`src/rtl/fetch_stage.sv`:
```
// fetch_stage: IF stage with a one-entry skid buffer and IF/ID pipeline register.
//   clk           rising-edge clock
//   reset         asynchronous active-low reset
//   stall         hazard stall from ID; holds PC and IF/ID
//   pc_src        taken branch from EX; load branch_target (beats stall)
//   branch_target branch destination
//   jump          jump decoded for the instruction sitting in instr_D
//   imem_req      fetch request (FETCH state, out of reset)
//   imem_addr     fetch address (the current PC)
//   imem_ready    instruction memory data valid this cycle
//   imem_rdata    fetched instruction word
//   instr_D       IF/ID instruction
//   pc_plus4_D    IF/ID PC+4
//   op_D          instr_D[31:26]
//   valid_D       IF/ID holds a real instruction (0 = bubble)
module fetch_stage #(
    parameter logic [31:0] RESET_PC = 32'h0000_0000
) (
    input  logic        clk,
    input  logic        reset,
    input  logic        stall,
    input  logic        pc_src,
    input  logic [31:0] branch_target,
    input  logic        jump,
    output logic        imem_req,
    output logic [31:0] imem_addr,
    input  logic        imem_ready,
    input  logic [31:0] imem_rdata,
    output logic [31:0] instr_D,
    output logic [31:0] pc_plus4_D,
    output logic [5:0]  op_D,
    output logic        valid_D
);
    typedef enum logic {FETCH, HOLD} stateT;

    stateT       state;
    logic [31:0] pc;
    logic [31:0] skid;
    logic [31:0] pcPlus4;
    logic [31:0] jumpTarget;

    assign pcPlus4    = pc + 32'd4;
    assign jumpTarget = {pc_plus4_D[31:28], instr_D[25:0], 2'b00};
    assign imem_addr  = pc;
    assign op_D       = instr_D[31:26];
    // Gating with reset keeps the request low during reset without waiting for a clock.
    assign imem_req   = reset && (state == FETCH);

    always_ff @(posedge clk or negedge reset) begin
        if (!reset) begin
            state      <= FETCH;
            pc         <= RESET_PC;
            skid       <= 32'h0;
            instr_D    <= 32'h0;
            pc_plus4_D <= 32'h0;
            valid_D    <= 1'b0;
        end else if (pc_src || (jump && !stall)) begin
            // Redirect: any in-flight or skidded word belongs to the wrong path.
            state   <= FETCH;
            pc      <= pc_src ? branch_target : jumpTarget;
            skid    <= 32'h0;
            instr_D <= 32'h0;
            valid_D <= 1'b0;
        end else if (state == HOLD) begin
            if (!stall) begin
                state      <= FETCH;
                pc         <= pcPlus4;
                instr_D    <= skid;
                pc_plus4_D <= pcPlus4;
                valid_D    <= 1'b1;
            end
        end else if (imem_ready && stall) begin
            // Park the word; HOLD drops the request so this address is not re-fetched.
            state <= HOLD;
            skid  <= imem_rdata;
        end else if (imem_ready) begin
            pc         <= pcPlus4;
            instr_D    <= imem_rdata;
            pc_plus4_D <= pcPlus4;
            valid_D    <= 1'b1;
        end else if (!stall) begin
            instr_D <= 32'h0;
            valid_D <= 1'b0;
        end
    end
endmodule

```
`config.mk`:
```
export PLATFORM = ihp-sg13g2
export DESIGN_NAME = fetch_stage
export DESIGN_NICKNAME = d
export VERILOG_FILES = /design/src/rtl/fetch_stage.sv
export SDC_FILE = /design/constraint.sdc
export NUM_CORES = 1
export LEC_CHECK = 0
export BUFFER_PORTS_ARGS = -buffer_cell sg13g2_buf_2
export CAP_MARGIN = 30
export CORE_MARGIN = 20
export CORE_UTILIZATION = 56
export CTS_BUF_LIST = sg13g2_buf_8 sg13g2_buf_16
export DETAILED_ROUTE_END_ITERATION = 12
export GPL_TIMING_DRIVEN = 0
export PLACE_DENSITY = 0.93
export SLEW_MARGIN = 0
export SYNTH_ARGS = -nofsm -noshare
export SYNTH_HDL_FRONTEND = slang
export SYNTH_SLANG_ARGS = --single-unit
```
`constraint.sdc`:
```
create_clock -name clk -period 1.7 [get_ports clk]
set_input_delay 0.085 -clock clk [delete_from_list [all_inputs] [get_ports clk]]
set_output_delay 0.085 -clock clk [all_outputs]
set_load 0.03 [all_outputs]
```
`ihp-sg13g2_excerpts/config.mk`:
```
# From ihp-sg13g2/config.mk (excerpt)
# The design's config.mk overrides what is set with ?=.
export DONT_USE_CELLS += \
sg13g2_lgcp_1 \
sg13g2_sighold \
sg13g2_slgcp_1 \
sg13g2_dfrbp_2
export CORE_MARGIN ?= 17.5
export PLACE_DENSITY ?= 0.65
export MIN_ROUTING_LAYER    ?= Metal2
export MAX_ROUTING_LAYER    ?= Metal5
```
`ihp-sg13g2_excerpts/tech.lef`:
```
# From ihp-sg13g2/lef/sg13g2_tech.lef (excerpt)
LAYER Metal2
  TYPE ROUTING ;
  DIRECTION VERTICAL ;
  PITCH 0.48 ;
  WIDTH 0.20 ;
END Metal2
LAYER Metal3
  TYPE ROUTING ;
  DIRECTION HORIZONTAL ;
  PITCH 0.42 ;
  WIDTH 0.20 ;
END Metal3
LAYER Metal4
  TYPE ROUTING ;
  DIRECTION VERTICAL ;
  PITCH 0.48 ;
  WIDTH 0.20 ;
END Metal4
LAYER Metal5
  TYPE ROUTING ;
  DIRECTION HORIZONTAL ;
  PITCH 0.42 ;
  WIDTH 0.20 ;
END Metal5
# From ihp-sg13g2/lef/sg13g2_stdcell.lef (excerpt)
SITE CoreSite
  CLASS CORE ;
  SIZE 0.48 BY 3.78 ;
END CoreSite
```
`ihp-sg13g2_excerpts/setRC.tcl`:
```
# From ihp-sg13g2/setRC.tcl (excerpt)
# Resistance in kohm and capacitance in pF, per um of wire. Final timing uses extracted values instead.
set_layer_rc -layer Metal2 -resistance 2.53519E-03 -capacitance 1.69121E-04
set_layer_rc -layer Metal3 -resistance 1.54329E-03 -capacitance 1.82832E-04
set_layer_rc -layer Metal4 -resistance 6.31424E-04 -capacitance 1.66454E-04
set_layer_rc -layer Metal5 -resistance 6.84051E-04 -capacitance 8.57431E-05
set_wire_rc -signal -resistance 2.07259E-03 -capacitance 1.73072E-04
set_wire_rc -clock -resistance 2.48603E-03 -capacitance 1.44812E-04
```
`ihp-sg13g2_excerpts/cells.lib`:
```
/* Excerpt of the cell library that the flow read, with its values unchanged. It holds, for a
   selection of cell families, the type with the most instances after synthesis (run 1). Some cells
   of the worst setup path after layout (run 1) are included. Some of that path's arcs have their
   delay table, with only the index points near the path's slews and loads. Where several tables fit
   an arc's edges, the slowest sets its delay; tables that set no delay on this path are left out.
   Further tables are examples, with their first few index points only. Everything else is left out.
   */
/* ihp-sg13g2/lib/sg13g2_stdcell_typ_1p20V_25C.lib */
library (sg13g2_stdcell_typ_1p20V_25C) {
  delay_model : table_lookup;
  capacitive_load_unit (1,pf);
  leakage_power_unit : "1pW";
  time_unit : "1ns";
  voltage_unit : "1V";
  input_threshold_pct_fall : 50;
  input_threshold_pct_rise : 50;
  nom_temperature : 25;
  nom_voltage : 1.2;
  output_threshold_pct_fall : 50;
  output_threshold_pct_rise : 50;
  slew_lower_threshold_pct_fall : 20;
  slew_lower_threshold_pct_rise : 20;
  slew_upper_threshold_pct_fall : 80;
  slew_upper_threshold_pct_rise : 80;
  operating_conditions (sg13g2_stdcell_typ_1p20V_25C) {
    process : 1;
    temperature : 25;
    voltage : 1.2;
  }
  lu_table_template (TIMING_DELAY_7x7ds1) {
    variable_1 : input_net_transition;
    variable_2 : total_output_net_capacitance;
  }
  power_lut_template (passive_POWER_7x1ds1) {
    variable_1 : input_transition_time;
  }
  cell (sg13g2_a21oi_1) {
    area : 9.072;
    cell_leakage_power : 114.477;
    pin (Y) {
      direction : "output";
      function : "!((A1*A2)+B1)";
    }
    pin (A1) {
      direction : "input";
      capacitance : 0.00301392;
      rise_capacitance : 0.00298592;
      fall_capacitance : 0.00304192;
    }
    pin (A2) {
      direction : "input";
      capacitance : 0.00304949;
      rise_capacitance : 0.00309582;
      fall_capacitance : 0.00300316;
    }
    pin (B1) {
      direction : "input";
      capacitance : 0.00287829;
      rise_capacitance : 0.0029488;
      fall_capacitance : 0.00280779;
    }
  }
  cell (sg13g2_buf_1) {
    area : 7.2576;
    cell_leakage_power : 110.317;
    pin (X) {
      direction : "output";
      function : "A";
      timing () {
        related_pin : "A";
        timing_sense : positive_unate;
        timing_type : combinational;
        cell_rise (TIMING_DELAY_7x7ds1) {
          index_1 ("0.0186, 0.0966, 0.174, 0.3294");
          index_2 ("0.001, 0.0234, 0.039, 0.0648");
          values ( \
            "0.0497009, 0.115315, 0.158891, 0.230819", \
            "0.0829743, 0.149228, 0.192875, 0.26469", \
            "0.103788, 0.170779, 0.214343, 0.286279", \
            "0.132908, 0.202704, 0.246186, 0.317797" \
          );
        }
      }
    }
    pin (A) {
      direction : "input";
      capacitance : 0.00226339;
      rise_capacitance : 0.00229273;
      fall_capacitance : 0.00223405;
    }
  }
  cell (sg13g2_dfrbpq_1) {
    area : 48.9888;
    cell_leakage_power : 510.516;
    pin (Q) {
      direction : "output";
      function : "IQ";
    }
    pin (CLK) {
      direction : "input";
      capacitance : 0.00276968;
      rise_capacitance : 0.00296935;
      fall_capacitance : 0.00253673;
      internal_power () {
        rise_power (passive_POWER_7x1ds1) {
          index_1 ("0.0186, 0.0966, 0.174");
          values ( \
            "0.0110468, 0.0106605, 0.0106869" \
          );
        }
      }
    }
    pin (D) {
      direction : "input";
      capacitance : 0.00141962;
      rise_capacitance : 0.00140953;
      fall_capacitance : 0.00142972;
    }
    pin (RESET_B) {
      direction : "input";
      capacitance : 0.00508666;
      rise_capacitance : 0.00509659;
      fall_capacitance : 0.00507838;
    }
    ff (IQ,IQN) {
      clear : "RESET_B'";
      clocked_on : "CLK";
      next_state : "D";
    }
  }
  cell (sg13g2_nand2_1) {
    area : 7.2576;
    cell_leakage_power : 81.2456;
    pin (Y) {
      direction : "output";
      function : "!(A*B)";
    }
    pin (A) {
      direction : "input";
      capacitance : 0.00288593;
      rise_capacitance : 0.00292764;
      fall_capacitance : 0.00284422;
    }
    pin (B) {
      direction : "input";
      capacitance : 0.00297812;
      rise_capacitance : 0.00309603;
      fall_capacitance : 0.0028602;
    }
  }
  cell (sg13g2_nor2_1) {
    area : 7.2576;
    cell_leakage_power : 82.9235;
    pin (Y) {
      direction : "output";
      function : "!(A+B)";
    }
    pin (A) {
      direction : "input";
      capacitance : 0.00304068;
      rise_capacitance : 0.00301218;
      fall_capacitance : 0.00306918;
    }
    pin (B) {
      direction : "input";
      capacitance : 0.00291906;
      rise_capacitance : 0.00299277;
      fall_capacitance : 0.00284534;
    }
  }
  cell (sg13g2_nor3_1) {
    area : 9.072;
    pin (Y) {
      direction : "output";
      function : "!(A+B+C)";
      timing () {
        related_pin : "B";
        timing_sense : negative_unate;
        timing_type : combinational;
        cell_fall (TIMING_DELAY_7x7ds1) {
          index_1 ("0.174, 0.3294");
          index_2 ("0.001, 0.0234, 0.039");
          values ( \
            "0.071386, 0.158705, 0.200644", \
            "0.0924749, 0.211859, 0.265388" \
          );
        }
      }
    }
    pin (A) {
      direction : "input";
      capacitance : 0.00301098;
      rise_capacitance : 0.00297013;
      fall_capacitance : 0.00305182;
    }
    pin (B) {
      direction : "input";
      capacitance : 0.00302226;
      rise_capacitance : 0.00301265;
      fall_capacitance : 0.00303188;
    }
    pin (C) {
      direction : "input";
      capacitance : 0.00289876;
      rise_capacitance : 0.00297618;
      fall_capacitance : 0.00282134;
    }
  }
  cell (sg13g2_o21ai_1) {
    area : 9.072;
    pin (Y) {
      direction : "output";
      function : "!((A1+A2)*B1)";
      timing () {
        related_pin : "A2";
        timing_sense : negative_unate;
        timing_type : combinational;
        cell_rise (TIMING_DELAY_7x7ds1) {
          index_1 ("0.0186, 0.0966");
          index_2 ("0.001, 0.0234");
          values ( \
            "0.0584838, 0.216364", \
            "0.0878974, 0.251992" \
          );
        }
      }
    }
    pin (A1) {
      direction : "input";
      capacitance : 0.00337155;
      rise_capacitance : 0.00346418;
      fall_capacitance : 0.00327892;
    }
    pin (A2) {
      direction : "input";
      capacitance : 0.0033406;
      rise_capacitance : 0.00352754;
      fall_capacitance : 0.00315366;
    }
    pin (B1) {
      direction : "input";
      capacitance : 0.00320963;
      rise_capacitance : 0.00329962;
      fall_capacitance : 0.00311964;
    }
  }
  cell (sg13g2_xnor2_1) {
    area : 14.5152;
    pin (Y) {
      direction : "output";
      function : "!(A^B)";
      timing () {
        related_pin : "B";
        timing_sense : positive_unate;
        timing_type : combinational;
        when : "A";
        cell_fall (TIMING_DELAY_7x7ds1) {
          index_1 ("0.0186, 0.0966, 0.174");
          index_2 ("0.001, 0.0234, 0.039");
          values ( \
            "0.0719399, 0.16319, 0.226812", \
            "0.103958, 0.197621, 0.261463", \
            "0.124748, 0.219568, 0.283388" \
          );
        }
      }
    }
    pin (A) {
      direction : "input";
      capacitance : 0.00562179;
      rise_capacitance : 0.00565498;
      fall_capacitance : 0.0055886;
    }
    pin (B) {
      direction : "input";
      capacitance : 0.00508831;
      rise_capacitance : 0.00510961;
      fall_capacitance : 0.00506701;
    }
  }
}
```
Word level (Yosys, flattened, before mapping)
Index checks and enable logic that the tools add are counted.

word-level totals
  flip-flop bits (word level) = 130
  bits of input ports = 70
  output and inout port bits = 104
  word-level logic and storage cells = 52

cells by class
  add/sub/neg operators = 1
  eq/ne operators = 6
  multiplexer cells = 25
  bitwise gates (word level) = 2
  reduce and logical (&&, ||, !) cells = 12

operators with widths
  cell                                                                      number
  32-bit two-way mux                                                        15
  32-bit by 3-bit adder with 32-bit output (second input constant)          1
  1-bit two-way mux                                                         10
  3-bit AND reduction                                                       2
  2-bit inequality test (second input constant)                             2
  4-bit by 1-bit inequality test with 1-bit output (second input constant)  1
  4-bit AND reduction                                                       1
  2-bit nonzero test                                                        2
  1-bit logical AND                                                         3
  3-bit by 2-bit inequality test with 1-bit output (second input constant)  1
  3-bit inequality test (second input constant)                             1
  3-bit nonzero test                                                        1
  2-bit by 1-bit inequality test with 1-bit output (second input constant)  1
  1-bit inverter                                                            2
  2-bit AND reduction                                                       1
  1-bit logical NOT                                                         1
  1-bit logical OR                                                          1

Depth between registers and ports, before layout
Gate-level depths: netlist (run 1).

  depth in word-level cells = 5
  mapped depth = 8
  mapped depth without buffers = 4

Worst setup path after synthesis (run 1)
No wires, ideal clock.

  path type = register -> register
  from = register pc[3], in the netlist imem_addr[3]
  to = register pc[26], in the netlist imem_addr[26]
  setup time = 138 ps
  arrival = 1252 ps
  data required time = 1562 ps
  slack = 310 ps
  cell stages (with the launch flop) = 8
  buffers on the path = 3
  period minus slack after synthesis = 1390 ps
  cells stage by stage = dfrbpq_1 -> buf_8 -> nand4_1 -> buf_4 -> nor4_2 -> buf_8 -> nand4_1 -> a221oi_1

between the ends
  longest elaborated chain between the ends = 5
  elaborated cells on any way between the ends = 6
  those cells by class = 1 x add/sub; 5 x mux

ends and longest elaborated chain
  item                                          RTL line  RTL
  start: declaration                            37        logic [31:0] pc;
  start signal: assignment                      60        pc <= pc_src ? branch_target : jumpTarget;
  start signal: assignment                      67        pc <= pcPlus4;
  start signal: assignment                      77        pc <= pcPlus4;
  32-bit by 3-bit adder with 32-bit output (*)  42        assign pcPlus4 = pc + 32'd4;
  32-bit two-way mux                            76        end else if (imem_ready) begin
  32-bit two-way mux                            72        end else if (imem_ready && stall) begin
  32-bit two-way mux (*)                        64        end else if (state == HOLD) begin
  32-bit two-way mux (*)                        57        end else if (pc_src || (jump && !stall)) begin

Every way passes the cells marked *; elsewhere a longest branch is shown, timed or not. The select of a mux whose other input is x is not followed.
A chain may end at the register's enable or synchronous reset.

Final worst setup path (run 1)
  from = register state
  to = register pc[5], in the netlist imem_addr[5]

between the ends
  longest elaborated chain between the ends = 2
  elaborated cells on any way between the ends = 6
  those cells by class = 2 x eq/ne; 2 x mux; 2 x reduce/logical

ends and longest elaborated chain
  item                                                                        RTL line  RTL
  start: declaration                                                          36        stateT state;
  start signal: assignment                                                    51        state <= FETCH;
  start signal: assignment                                                    59        state <= FETCH;
  start signal: assignment                                                    66        state <= FETCH;
  3-bit inequality test (no source line), or another cell as far along        --
  3-bit AND reduction (no source line) or 32-bit two-way mux (tied branches)  --

Parallel ways exist; a longest one is shown, timed or not.

Cells and area after synthesis (run 1), for the excerpt's cell types
cells by type
  cell              number  area of all instances (um^2)
  dfrbpq_1          130     6368.5
  nand2_1           124     899.9
  nor2_1            63      457.2
  buf_1             58      420.9
  a21oi_1           54      489.9
  nor3_1            43      390.1
  o21ai_1           41      372.0
  xnor2_1           13      188.7
  other types (25)  303     3557.3
  all cells         829     13144.6

Worst setup path after layout (run 1), arc by arc
With extracted wires. A load is pins plus wire; the timer also models wire resistance, so a delay can differ from the table's value at that load.

launch
  path type = register -> register
  launch clock arrival = 0.3613 ns

arcs
  cell      pins      transitions   input wire delay (ns)  input slew (ns)  output load (pF)  cell delay (ns)  output arrival (ns)
  dfrbpq_1  CLK -> Q  rise -> fall  0.0000                 0.0236           0.0125            0.1848           0.5461
  nor2_1    B -> Y    fall -> rise  0.0001                 0.0466           0.0140            0.1228           0.6690
  buf_1     A -> X    rise -> rise  0.0002                 0.1318           0.0213            0.1525           0.8217
  buf_1     A -> X    rise -> rise  0.0001                 0.0949           0.0509            0.2246           1.0464
  buf_1     A -> X    rise -> rise  0.0006                 0.2117           0.0358            0.2127           1.2597
  buf_1     A -> X    rise -> rise  0.0002                 0.1518           0.0586            0.2614           1.5214
  nor3_1    B -> Y    rise -> fall  0.0006                 0.2432           0.0066            0.1060           1.6280
  xnor2_1   B -> Y    fall -> fall  0.0001                 0.0711           0.0085            0.1247           1.7528
  o21ai_1   A2 -> Y   fall -> rise  0.0001                 0.0755           0.0081            0.1314           1.8843

at the end point
  arrival = 1.8844 ns
  data required time = 1.9201 ns
  slack = 0.0357 ns

==> impl_metrics.env, run 1 <==
export IMPL_totalWireLength_mm=43.57
export IMPL_avgViaCountPerCell=7.389
export IMPL_fmax_mhz=600.9
export IMPL_cts_max_path_buffers=3
export IMPL_n_antenna_cell=0
export IMPL_yosysTopAreaCell="dfrbpq_1"
export IMPL_drtAntennaViolNets=0
export IMPL_drive_above_1_share=0.2365
export IMPL_yosysUniqueCellTypes=33
export IMPL_setup_viol=0
export IMPL_slew_viol_final=0
export IMPL_r2r_end="imem_addr[5]"
export IMPL_grt_pass1_wl_mm=62.69
export IMPL_clk_pin_slew_ns=0.02
export IMPL_portBuffers=170
export IMPL_vdd_drop_max_uv=9107
export IMPL_worstSetupStartpointType="flop"
export IMPL_violations="max-fanout violations"
export IMPL_cts_sinks=130
export IMPL_dieArea_um2=37330
export IMPL_yosysTopAreaCellShare=0.4845
export IMPL_criticalPathCategory="reg2reg"
export IMPL_synth_most_common_cell="dfrbpq_1"
export IMPL_rr_startpoint="state"
export IMPL_fin_ws_ns=0.03574
export IMPL_max_slew_margin_rel=0.7893
export IMPL_crit_required_ns=1.92
export IMPL_min_period_over_period=0.9790
export IMPL_yosysWarnings=1
export IMPL_grt_pass1_vias=8286
export IMPL_gr_usage_all_layers=0.1508
export IMPL_hpwl_mm=29.99
export IMPL_min_to="imem_addr[26]"
export IMPL_finalPower_mw=10.18
export IMPL_drtIter0Drc=1111
export IMPL_root_buffer="buf_8"
export IMPL_fin_worst_skew_ns=0.01758
export IMPL_synth_top_cells_by_count="dfrbpq_1, nand2_1, nor2_1, buf_1, a21oi_1"
export IMPL_dp_slack_ns=-0.3157
export IMPL_rrSetupSlack_ns=0.04
export IMPL_synth_fp_nets=899
export IMPL_htree_num_levels=5
export IMPL_status="complete, but fails checks"
export IMPL_fin_util=0.7840
export IMPL_ys_ff_latch=130
export IMPL_worstPathMaxFanout=8
export IMPL_setup_tns_ns=0
export IMPL_min_period_ns=1.664
export IMPL_area_growth_synth_to_final_pct=34.20
export IMPL_die_width_um=193.2
export IMPL_stdcell_count=1184
export IMPL_io_pins=174
export IMPL_dp_cells=1088
export IMPL_first_pass_iters=7
export IMPL_maxCapViolations=0
export IMPL_wl_per_cell_um=36.80
export IMPL_hold_violations=0
export IMPL_die_y_um=193.2
export IMPL_numCtsBuffers=49
export IMPL_synthFlopType="dfrbpq_1"
export IMPL_critPathArrivalTime_ns=1.88
export IMPL_multi_input_area_um2=5929
export IMPL_tap_cells=0
export IMPL_drv_fanout=1
export IMPL_synth_seq_area_share=0.4845
export IMPL_antenna_found_initial=0
export IMPL_tightest_slew_ns=0.5283
export IMPL_nets=1254
export IMPL_drc_errors=0
export IMPL_fillers=801
export IMPL_grt_start_max_net_pins=17
export IMPL_rr_worst_depth=8
export IMPL_hold_depth=4
export IMPL_core_area_um2=22500
export IMPL_p_leak_nw=473.5
export IMPL_via_count=8749
export IMPL_synth_avg_cell_area_um2=15.86
export IMPL_initial_utilization=0.5842
export IMPL_num_rows=39
export IMPL_synthTopCellsByArea="dfrbpq_1, nand2_1, a221oi_1"
export IMPL_min_path_type="in2reg"
export IMPL_hp_start="branch_target[26]"
export IMPL_overflow=0
export IMPL_endpoint_kind="flop"
export IMPL_globalplace_congestion=0.5562
export IMPL_clock_latency_ns=0.38
export IMPL_power_density_nw_per_um2=577.0
export IMPL_synth_cells=829
export IMPL_regArea_um2=6369
export IMPL_netlist_area_um2=13150
export IMPL_cts_tree="done"
-- power by group --
group	total, mW	internal [mW]	switching (mW)
Clock	3.99	2.79	1.20
Sequential	4.73	4.56	0.177
Combinational	1.46	0.529	0.931
Total	10.2	7.87	2.30
-- flip-flops by register name, indices dropped and copies added, names as in the netlist --
register and cells:
imem_addr 32, instr_D 32, pc_plus4_D 32, skid 32, state 1, valid_D 1
-- through the flow --
| step | hold slack, ns | instance area [um^2] |
|---|---|---|
| finish | 0.02133 | 17640 |
| global route | -0.008222 | 17640 |
| detailed placement | 0.2556 | 15330 |
| floorplan | 0.1785 | 13150 |
| CTS | 0.004981 | 17550 |
| global placement | 0.2496 | 14690 |
-- critical path: stages, from the launching register on --
cell and delay [ns]:
dfrbpq_1 0.18, nor2_1 0.12, buf_1 0.15, buf_1 0.22, buf_1 0.21, buf_1 0.26, nor3_1 0.11, xnor2_1 0.12
o21ai_1 0.13
-- area by class of cell --
type	count	area share
flip-flops and latches	130	0.3610
repair buffers	304	0.1660
plain buffers	90	0.04423
inverters	22	0.006788
multi-input cells	587	0.3361
clock inverters	2	0.0006171
clock buffers	49	0.08526
-- how the worst max path moves through the flow --
stage / cells past startpoint / startpoint / end
2_1_floorplan: 7 / imem_addr[3] / imem_addr[26]
3_3_place_gp: 1 / reset / pc_plus4_D[3]
3_5_place_dp: 10 / imem_addr[2] / imem_addr[30]
4_1_cts: 10 / imem_addr[2] / imem_addr[26]
5_1_grt: 9 / imem_addr[20] / imem_addr[26]
6_report: 8 / state / imem_addr[5]
-- logic make-up after synthesis --
logic type / Yosys count / share of synthesized area
AND/OR/NAND/NOR: 395 / 0.2757
multiplexers: 17 / 0.02347
flip-flops: 130 / 0.4845
AO/OA/AOI/OAI: 159 / 0.1302
XOR/XNOR: 16 / 0.01767
buffers and inverters: 112 / 0.06846
-- repair_timing --
item / 4_1_cts / 5_1_grt
hold buffers: 40 / 0
setup buffers: 3 / 2
setup endpoints to repair: 22 / 34
hold endpoints to repair: 64 / 0
resized for setup: 6 / 12
cloned: 0 / 0
pin swaps: 2 / 4
-- layer usage --
metal	routed length [um]	track usage	vias up
Metal1	-	-	3780
Metal2	19470	0.3858	4071
Metal3	17080	0.2074	866
Metal4	6736	0.03183	32
Metal5	273	0.001997	-
-- placed cells by master, fill, tap and decap left out, types with 39 or more instances in the layout --
cell / instances
nor2_1: 63
nor3_1: 43
nand2_1: 123
a21oi_1: 53
dlygate4sd3_1: 40
buf_1: 141
buf_2: 203
nand3_1: 45
a221oi_1: 39
dfrbpq_1: 130
o21ai_1: 41
Power figures use the tool's default switching activity.
==> run 2, diff against run 1 <==
--- a/config.mk
+++ b/config.mk
@@ -6,13 +6,12 @@
 export NUM_CORES = 1
 export LEC_CHECK = 0
 export BUFFER_PORTS_ARGS = -buffer_cell sg13g2_buf_2
-export CAP_MARGIN = 30
 export CORE_MARGIN = 20
-export CORE_UTILIZATION = 56
+export CORE_UTILIZATION = 53
 export CTS_BUF_LIST = sg13g2_buf_8 sg13g2_buf_16
 export DETAILED_ROUTE_END_ITERATION = 12
 export GPL_TIMING_DRIVEN = 0
-export PLACE_DENSITY = 0.93
+export PLACE_DENSITY = 0.89
 export SLEW_MARGIN = 0
 export SYNTH_ARGS = -nofsm -noshare
 export SYNTH_HDL_FRONTEND = slang
==> impl_metrics.env, run 2 (synthesis gave the netlist of run 1 again) <==
export IMPL_totalWireLength_mm=43.28
export IMPL_drv_fanout=1
export IMPL_htree_num_levels=5
export IMPL_slew_viol_final=0
export IMPL_worstSetupStartpointType="flop"
export IMPL_rr_startpoint="imem_addr[2]"
export IMPL_grt_setup_unrepaired="true"
export IMPL_maxCapViolations=0
export IMPL_clk_pin_slew_ns=0.02
export IMPL_portBuffers=170
export IMPL_violations="max-fanout violations"
export IMPL_endpoint_kind="flop"
export IMPL_die_y_um=197.5
export IMPL_fin_worst_skew_ns=0.01177
export IMPL_drc_errors=0
export IMPL_regArea_um2=6370
export IMPL_criticalPathCategory="reg2reg"
export IMPL_rrSetupSlack_ns=0.03
export IMPL_min_path_type="in2reg"
export IMPL_min_period_ns=1.668
export IMPL_antenna_found_initial=0
export IMPL_status="complete, but fails checks"
export IMPL_dieArea_um2=39000
export IMPL_finalPower_mw=10.21
export IMPL_min_to="imem_addr[26]"
export IMPL_path_cells="buf_8 > buf_8 > nand4_1 > buf_1 > or4_1 > buf_2 > buf_2 > buf_1 > nor4_1 > a221oi_1"
export IMPL_cts_sinks=130
export IMPL_p_leak_nw=530.7
export IMPL_avgViaCountPerCell=7.338
export IMPL_grt_start_max_net_pins=17
export IMPL_rr_worst_depth=10
export IMPL_r2r_end="imem_addr[25]"
export IMPL_io_pins=174
export IMPL_hold_violations=0
export IMPL_hp_start="branch_target[26]"
export IMPL_drive_above_1_share=0.2374
export IMPL_drtAntennaViolNets=0
export IMPL_clock_latency_ns=0.37
export IMPL_final_common_cell="buf_2"
export IMPL_power_density_nw_per_um2=574.6
export IMPL_setup_viol=0
export IMPL_overflow=0
export IMPL_globalplace_congestion=0.5555
export IMPL_core_area_um2=23730
export IMPL_cts_tree="done"
export IMPL_numCtsBuffers=49
export IMPL_grt_pass1_wl_mm=62.30
export IMPL_layout_common_cells="buf_2, buf_1, dfrbpq_1, nand2_1, nor2_1"
export IMPL_area_growth_synth_to_final_pct=35.18
export IMPL_crit_required_ns=1.92
export IMPL_cts_max_path_buffers=3
export IMPL_fillers=955
export IMPL_hpwl_mm=30.07
export IMPL_cp_num_buf_inv=6
export IMPL_cp_depth=10
export IMPL_multi_input_area_um2=5942
export IMPL_nets=1262
export IMPL_hold_depth=4
export IMPL_fmax_mhz=599.4
export IMPL_num_rows=40
export IMPL_wl_per_cell_um=36.31
export IMPL_critical_path_slowest_cell="nor4_1"
export IMPL_critPathTopFamily="buffers and inverters"
export IMPL_grt_pass1_vias=8139
export IMPL_dpl_cell_area_um2=15330
export IMPL_drtIter0Drc=914
export IMPL_die_width_um=197.5
export IMPL_vdd_drop_max_uv=5735
export IMPL_max_slew_margin_rel=0.7824
export IMPL_tightest_slew_ns=0.5457
export IMPL_cp_slowest_stage_delay_ns=0.24
export IMPL_critPathArrivalTime_ns=1.89
export IMPL_tap_cells=0
export IMPL_n_antenna_cell=0
export IMPL_final_cell_area_um2=17770
export IMPL_root_buffer="buf_8"
export IMPL_worstPathMaxFanout=8
export IMPL_initial_utilization=0.5539
export IMPL_gr_usage_all_layers=0.1418
export IMPL_first_pass_iters=5
export IMPL_min_period_over_period=0.9814
export IMPL_via_count=8747
-- run 2: changes by cell type in the layout (fill, tap and decap cells not counted) --
cell	delta
dlygate4sd3_1	+4
buf_1	+3
buf_4	-2
buf_8	+2
a21oi_1	+1
a21oi_2	-1
buf_2	+1
dfrbpq_1	-1
dfrbpq_2	+1
nor3_1	-1
nor3_2	+1
nor4_1	-1
nor4_2	+1
-- run 2: worst max-delay path by stage --
stage,from,end,slack (ns)
2_1_floorplan,imem_addr[3],imem_addr[26],0.31
3_3_place_gp,reset,pc_plus4_D[30],-0.21
3_5_place_dp,imem_addr[2],imem_addr[26],-0.34
4_1_cts,imem_addr[2],imem_addr[30],-0.005
5_1_grt,imem_addr[2],imem_addr[25],-0.03
6_report,imem_addr[2],imem_addr[25],0.03
-- run 2: area by class of cell --
cell class	instances	area share
timing repair buffer	312	0.1711
buffer	90	0.04401
clock inverter	2	0.0006126
sequential	130	0.3585
inverter	22	0.006739
multi-input combinational	587	0.3344
clock buffer	49	0.08464
-- run 2: power breakdown --
part | switching (mW) | total [mW] | internal, mW
clock network | 1.21 | 4.00 | 2.79
logic | 0.935 | 1.47 | 0.539
registers | 0.179 | 4.74 | 4.56
total | 2.33 | 10.2 | 7.89
-- run 2: routing by layer --
layer / share of wire / routed length [um] / global-route usage / up-vias
Metal5: 0.0045 / 196 / 0 / -
Metal4: 0.14 / 6089 / 0.02822 / 26
Metal3: 0.39 / 17010 / 0.1995 / 764
Metal2: 0.46 / 19990 / 0.3612 / 4164
Metal1: - / - / - / 3793
-- run 2: worst min-delay path, stage by stage --
cell      delay [ns]
buf_2           0.06
and2_1          0.07
a21oi_1         0.04
a221oi_1        0.07
-- run 2: stage by stage --
step                utilization  setup WS (ns)  setup TNS, ns  hold WS [ns]  instances
global placement         0.6189        -0.2102         -21.87        0.2491        999
global route             0.7488       -0.02702       -0.04276      0.005940       1192
detailed placement       0.6461        -0.3435         -4.549        0.2557       1088
CTS                      0.7397      -0.005451      -0.005451     0.0007733       1183
floorplan                     -         0.3099              0        0.1785        829
finish                   0.7488        0.03162              0      0.007167       1192
-- run 2: repair_timing --
| action | CTS | global route |
|---|---|---|
| resized for setup | 5 | 20 |
| hold buffers | 41 | 3 |
| endpoints found under the hold margin | 67 | 3 |
| endpoints found under the setup margin | 21 | 44 |
| pin swaps | 2 | 7 |
| cloned | 0 | 0 |
| setup buffers | 3 | 6 |
==> run 3, diff against run 2 <==
--- a/config.mk
+++ b/config.mk
@@ -11,7 +11,7 @@
 export CTS_BUF_LIST = sg13g2_buf_8 sg13g2_buf_16
 export DETAILED_ROUTE_END_ITERATION = 12
 export GPL_TIMING_DRIVEN = 0
-export PLACE_DENSITY = 0.89
+export PLACE_DENSITY = 0.79
 export SLEW_MARGIN = 0
 export SYNTH_ARGS = -nofsm -noshare
 export SYNTH_HDL_FRONTEND = slang
==> impl_metrics.env, run 3 (synthesis gave the netlist of run 1 again) <==
export IMPL_status="complete, but fails checks"
export IMPL_clock_latency_ns=0.37
export IMPL_cts_max_path_buffers=3
export IMPL_initial_utilization=0.5539
export IMPL_grt_setup_unrepaired="false"
export IMPL_hold_violations=0
export IMPL_fin_worst_skew_ns=0.009804
export IMPL_portBuffers=170
export IMPL_dp_slack_ns=-0.3621
export IMPL_criticalPathCategory="reg2reg"
export IMPL_tightest_slew_ns=0.4890
export IMPL_drtIter0Drc=772
export IMPL_multi_input_area_um2=5913
export IMPL_drtAntennaViolNets=0
export IMPL_drv_fanout=1
export IMPL_avgViaCountPerCell=6.829
export IMPL_gr_usage_all_layers=0.1306
export IMPL_numCtsBuffers=49
export IMPL_drive_above_1_share=0.2332
export IMPL_finalPower_mw=10.08
export IMPL_num_rows=40
export IMPL_regArea_um2=6370
export IMPL_rrSetupSlack_ns=0.07
export IMPL_critPathArrivalTime_ns=1.88
export IMPL_vdd_drop_max_uv=8474
export IMPL_critical_path_slowest_cell="buf_1"
export IMPL_max_slew_margin_rel=0.8050
export IMPL_cts_tree="done"
export IMPL_grt_pass1_wl_mm=57.33
export IMPL_metal2_length_mm=18.84
export IMPL_hpwl_mm=29.56
export IMPL_worstSetupStartpointType="flop"
export IMPL_n_antenna_cell=0
export IMPL_nets=1258
export IMPL_io_pins=174
export IMPL_core_area_um2=23730
export IMPL_slew_viol_final=0
export IMPL_crit_required_ns=1.95
export IMPL_die_y_um=197.5
export IMPL_layout_common_cells="buf_2, buf_1, dfrbpq_1, nand2_1, nor2_1"
export IMPL_drc_errors=0
export IMPL_maxCapViolations=0
export IMPL_setup_viol=0
export IMPL_grt_start_max_net_pins=17
export IMPL_globalplace_congestion=0.5394
export IMPL_final_common_cell="buf_2"
export IMPL_route_metal3_wl_mm=16.30
export IMPL_tap_cells=0
export IMPL_overflow=0
export IMPL_fin_ws_ns=0.07132
export IMPL_worstPathMaxFanout=8
export IMPL_fillers=1041
export IMPL_antenna_found_initial=0
export IMPL_cts_sinks=130
export IMPL_cp_slowest_stage_delay_ns=0.22
export IMPL_power_density_nw_per_um2=569.0
export IMPL_area_growth_synth_to_final_pct=34.78
export IMPL_path_cells="buf_2 > buf_1 > and4_1 > buf_1 > buf_1 > buf_1 > nand3_1 > or4_1 > nand3_1"
export IMPL_p_leak_nw=516.6
export IMPL_totalWireLength_mm=38.94
export IMPL_htree_num_levels=5
export IMPL_die_width_um=197.5
export IMPL_first_pass_iters=5
export IMPL_endpoint_kind="flop"
export IMPL_cp_common_cell="buf_1"
export IMPL_dieArea_um2=39000
export IMPL_root_buffer="buf_8"
export IMPL_via_count=8113
export IMPL_clk_pin_slew_ns=0.02
export IMPL_dp_cells=1087
export IMPL_setup_tns_ns=0
export IMPL_fmax_mhz=614.0
export IMPL_min_period_ns=1.629
export IMPL_grt_pass1_vias=7846
export IMPL_metal4_length_mm=3.753
export IMPL_wl_per_cell_um=32.78
export IMPL_min_period_over_period=0.9580
export IMPL_violations="max-fanout violations"
export IMPL_min_path_type="in2reg"
export IMPL_stdcell_count=1188
## run 3: changes by cell type in the layout (fill, tap and decap cells not counted), sizes merged
cell,delta
buf,-5
dlygate4sd3,+1
## run 3: cell type report
cell class	count	share of cell area
Multi-Input combinational cell	587	0.3337
Sequential cell	130	0.3595
Clock inverter	2	0.0006144
Timing Repair Buffer	308	0.1704
Inverter	22	0.006759
Clock buffer	49	0.08490
Buffer	90	0.04403
## run 3: final timing paths
check | start | end | depth (start not counted)
hold reg to reg | pc_plus4_D[3] | pc_plus4_D[3] | 2
setup / recovery | imem_addr[8] | pc_plus4_D[25] | 9
max in group asynchronous | reset | skid[12] | 4
hold / removal | branch_target[19] | imem_addr[19] | 4
min in group asynchronous | reset | instr_D[2] | 2
setup reg to reg | imem_addr[8] | pc_plus4_D[25] | 9
## run 3: routing by layer
layer,global-route usage,vias up,share of wire
Metal3,0.1916,499,0.42
Metal2,0.3404,3812,0.48
Metal5,0,-,0.0012
Metal1,-,3787,-
Metal4,0.008420,15,0.096
## run 3: power breakdown
| part | switching [mW] | total [mW] | internal, mW |
|---|---|---|---|
| sequential | 0.168 | 4.73 | 4.56 |
| combinational | 0.885 | 1.42 | 0.535 |
| clock | 1.15 | 3.93 | 2.79 |
## run 3: repair_timing
action	CTS	global route
setup buffers	3	2
setup endpoints to repair	21	32
resized for setup	4	10
hold endpoints to repair	74	0
gates cloned	0	0
hold buffers	45	0
pin swaps	3	4
## run 3: worst max-delay path, delay by kind of cell (launching register included)
family        cells  cell delay [ns]
simple gates      4             0.56
buf+inv           5             0.75
flops             1             0.19
## run 3: metrics by stage
step	utilization	hold WS (ns)	area, um^2
global route	0.7466	0.01567	17720
global placement	0.6189	0.2499	14690
CTS	0.7427	0.0006988	17630
floorplan	-	0.1785	13150
detailed placement	0.6458	0.2535	15330
finish	0.7466	0.01393	17720
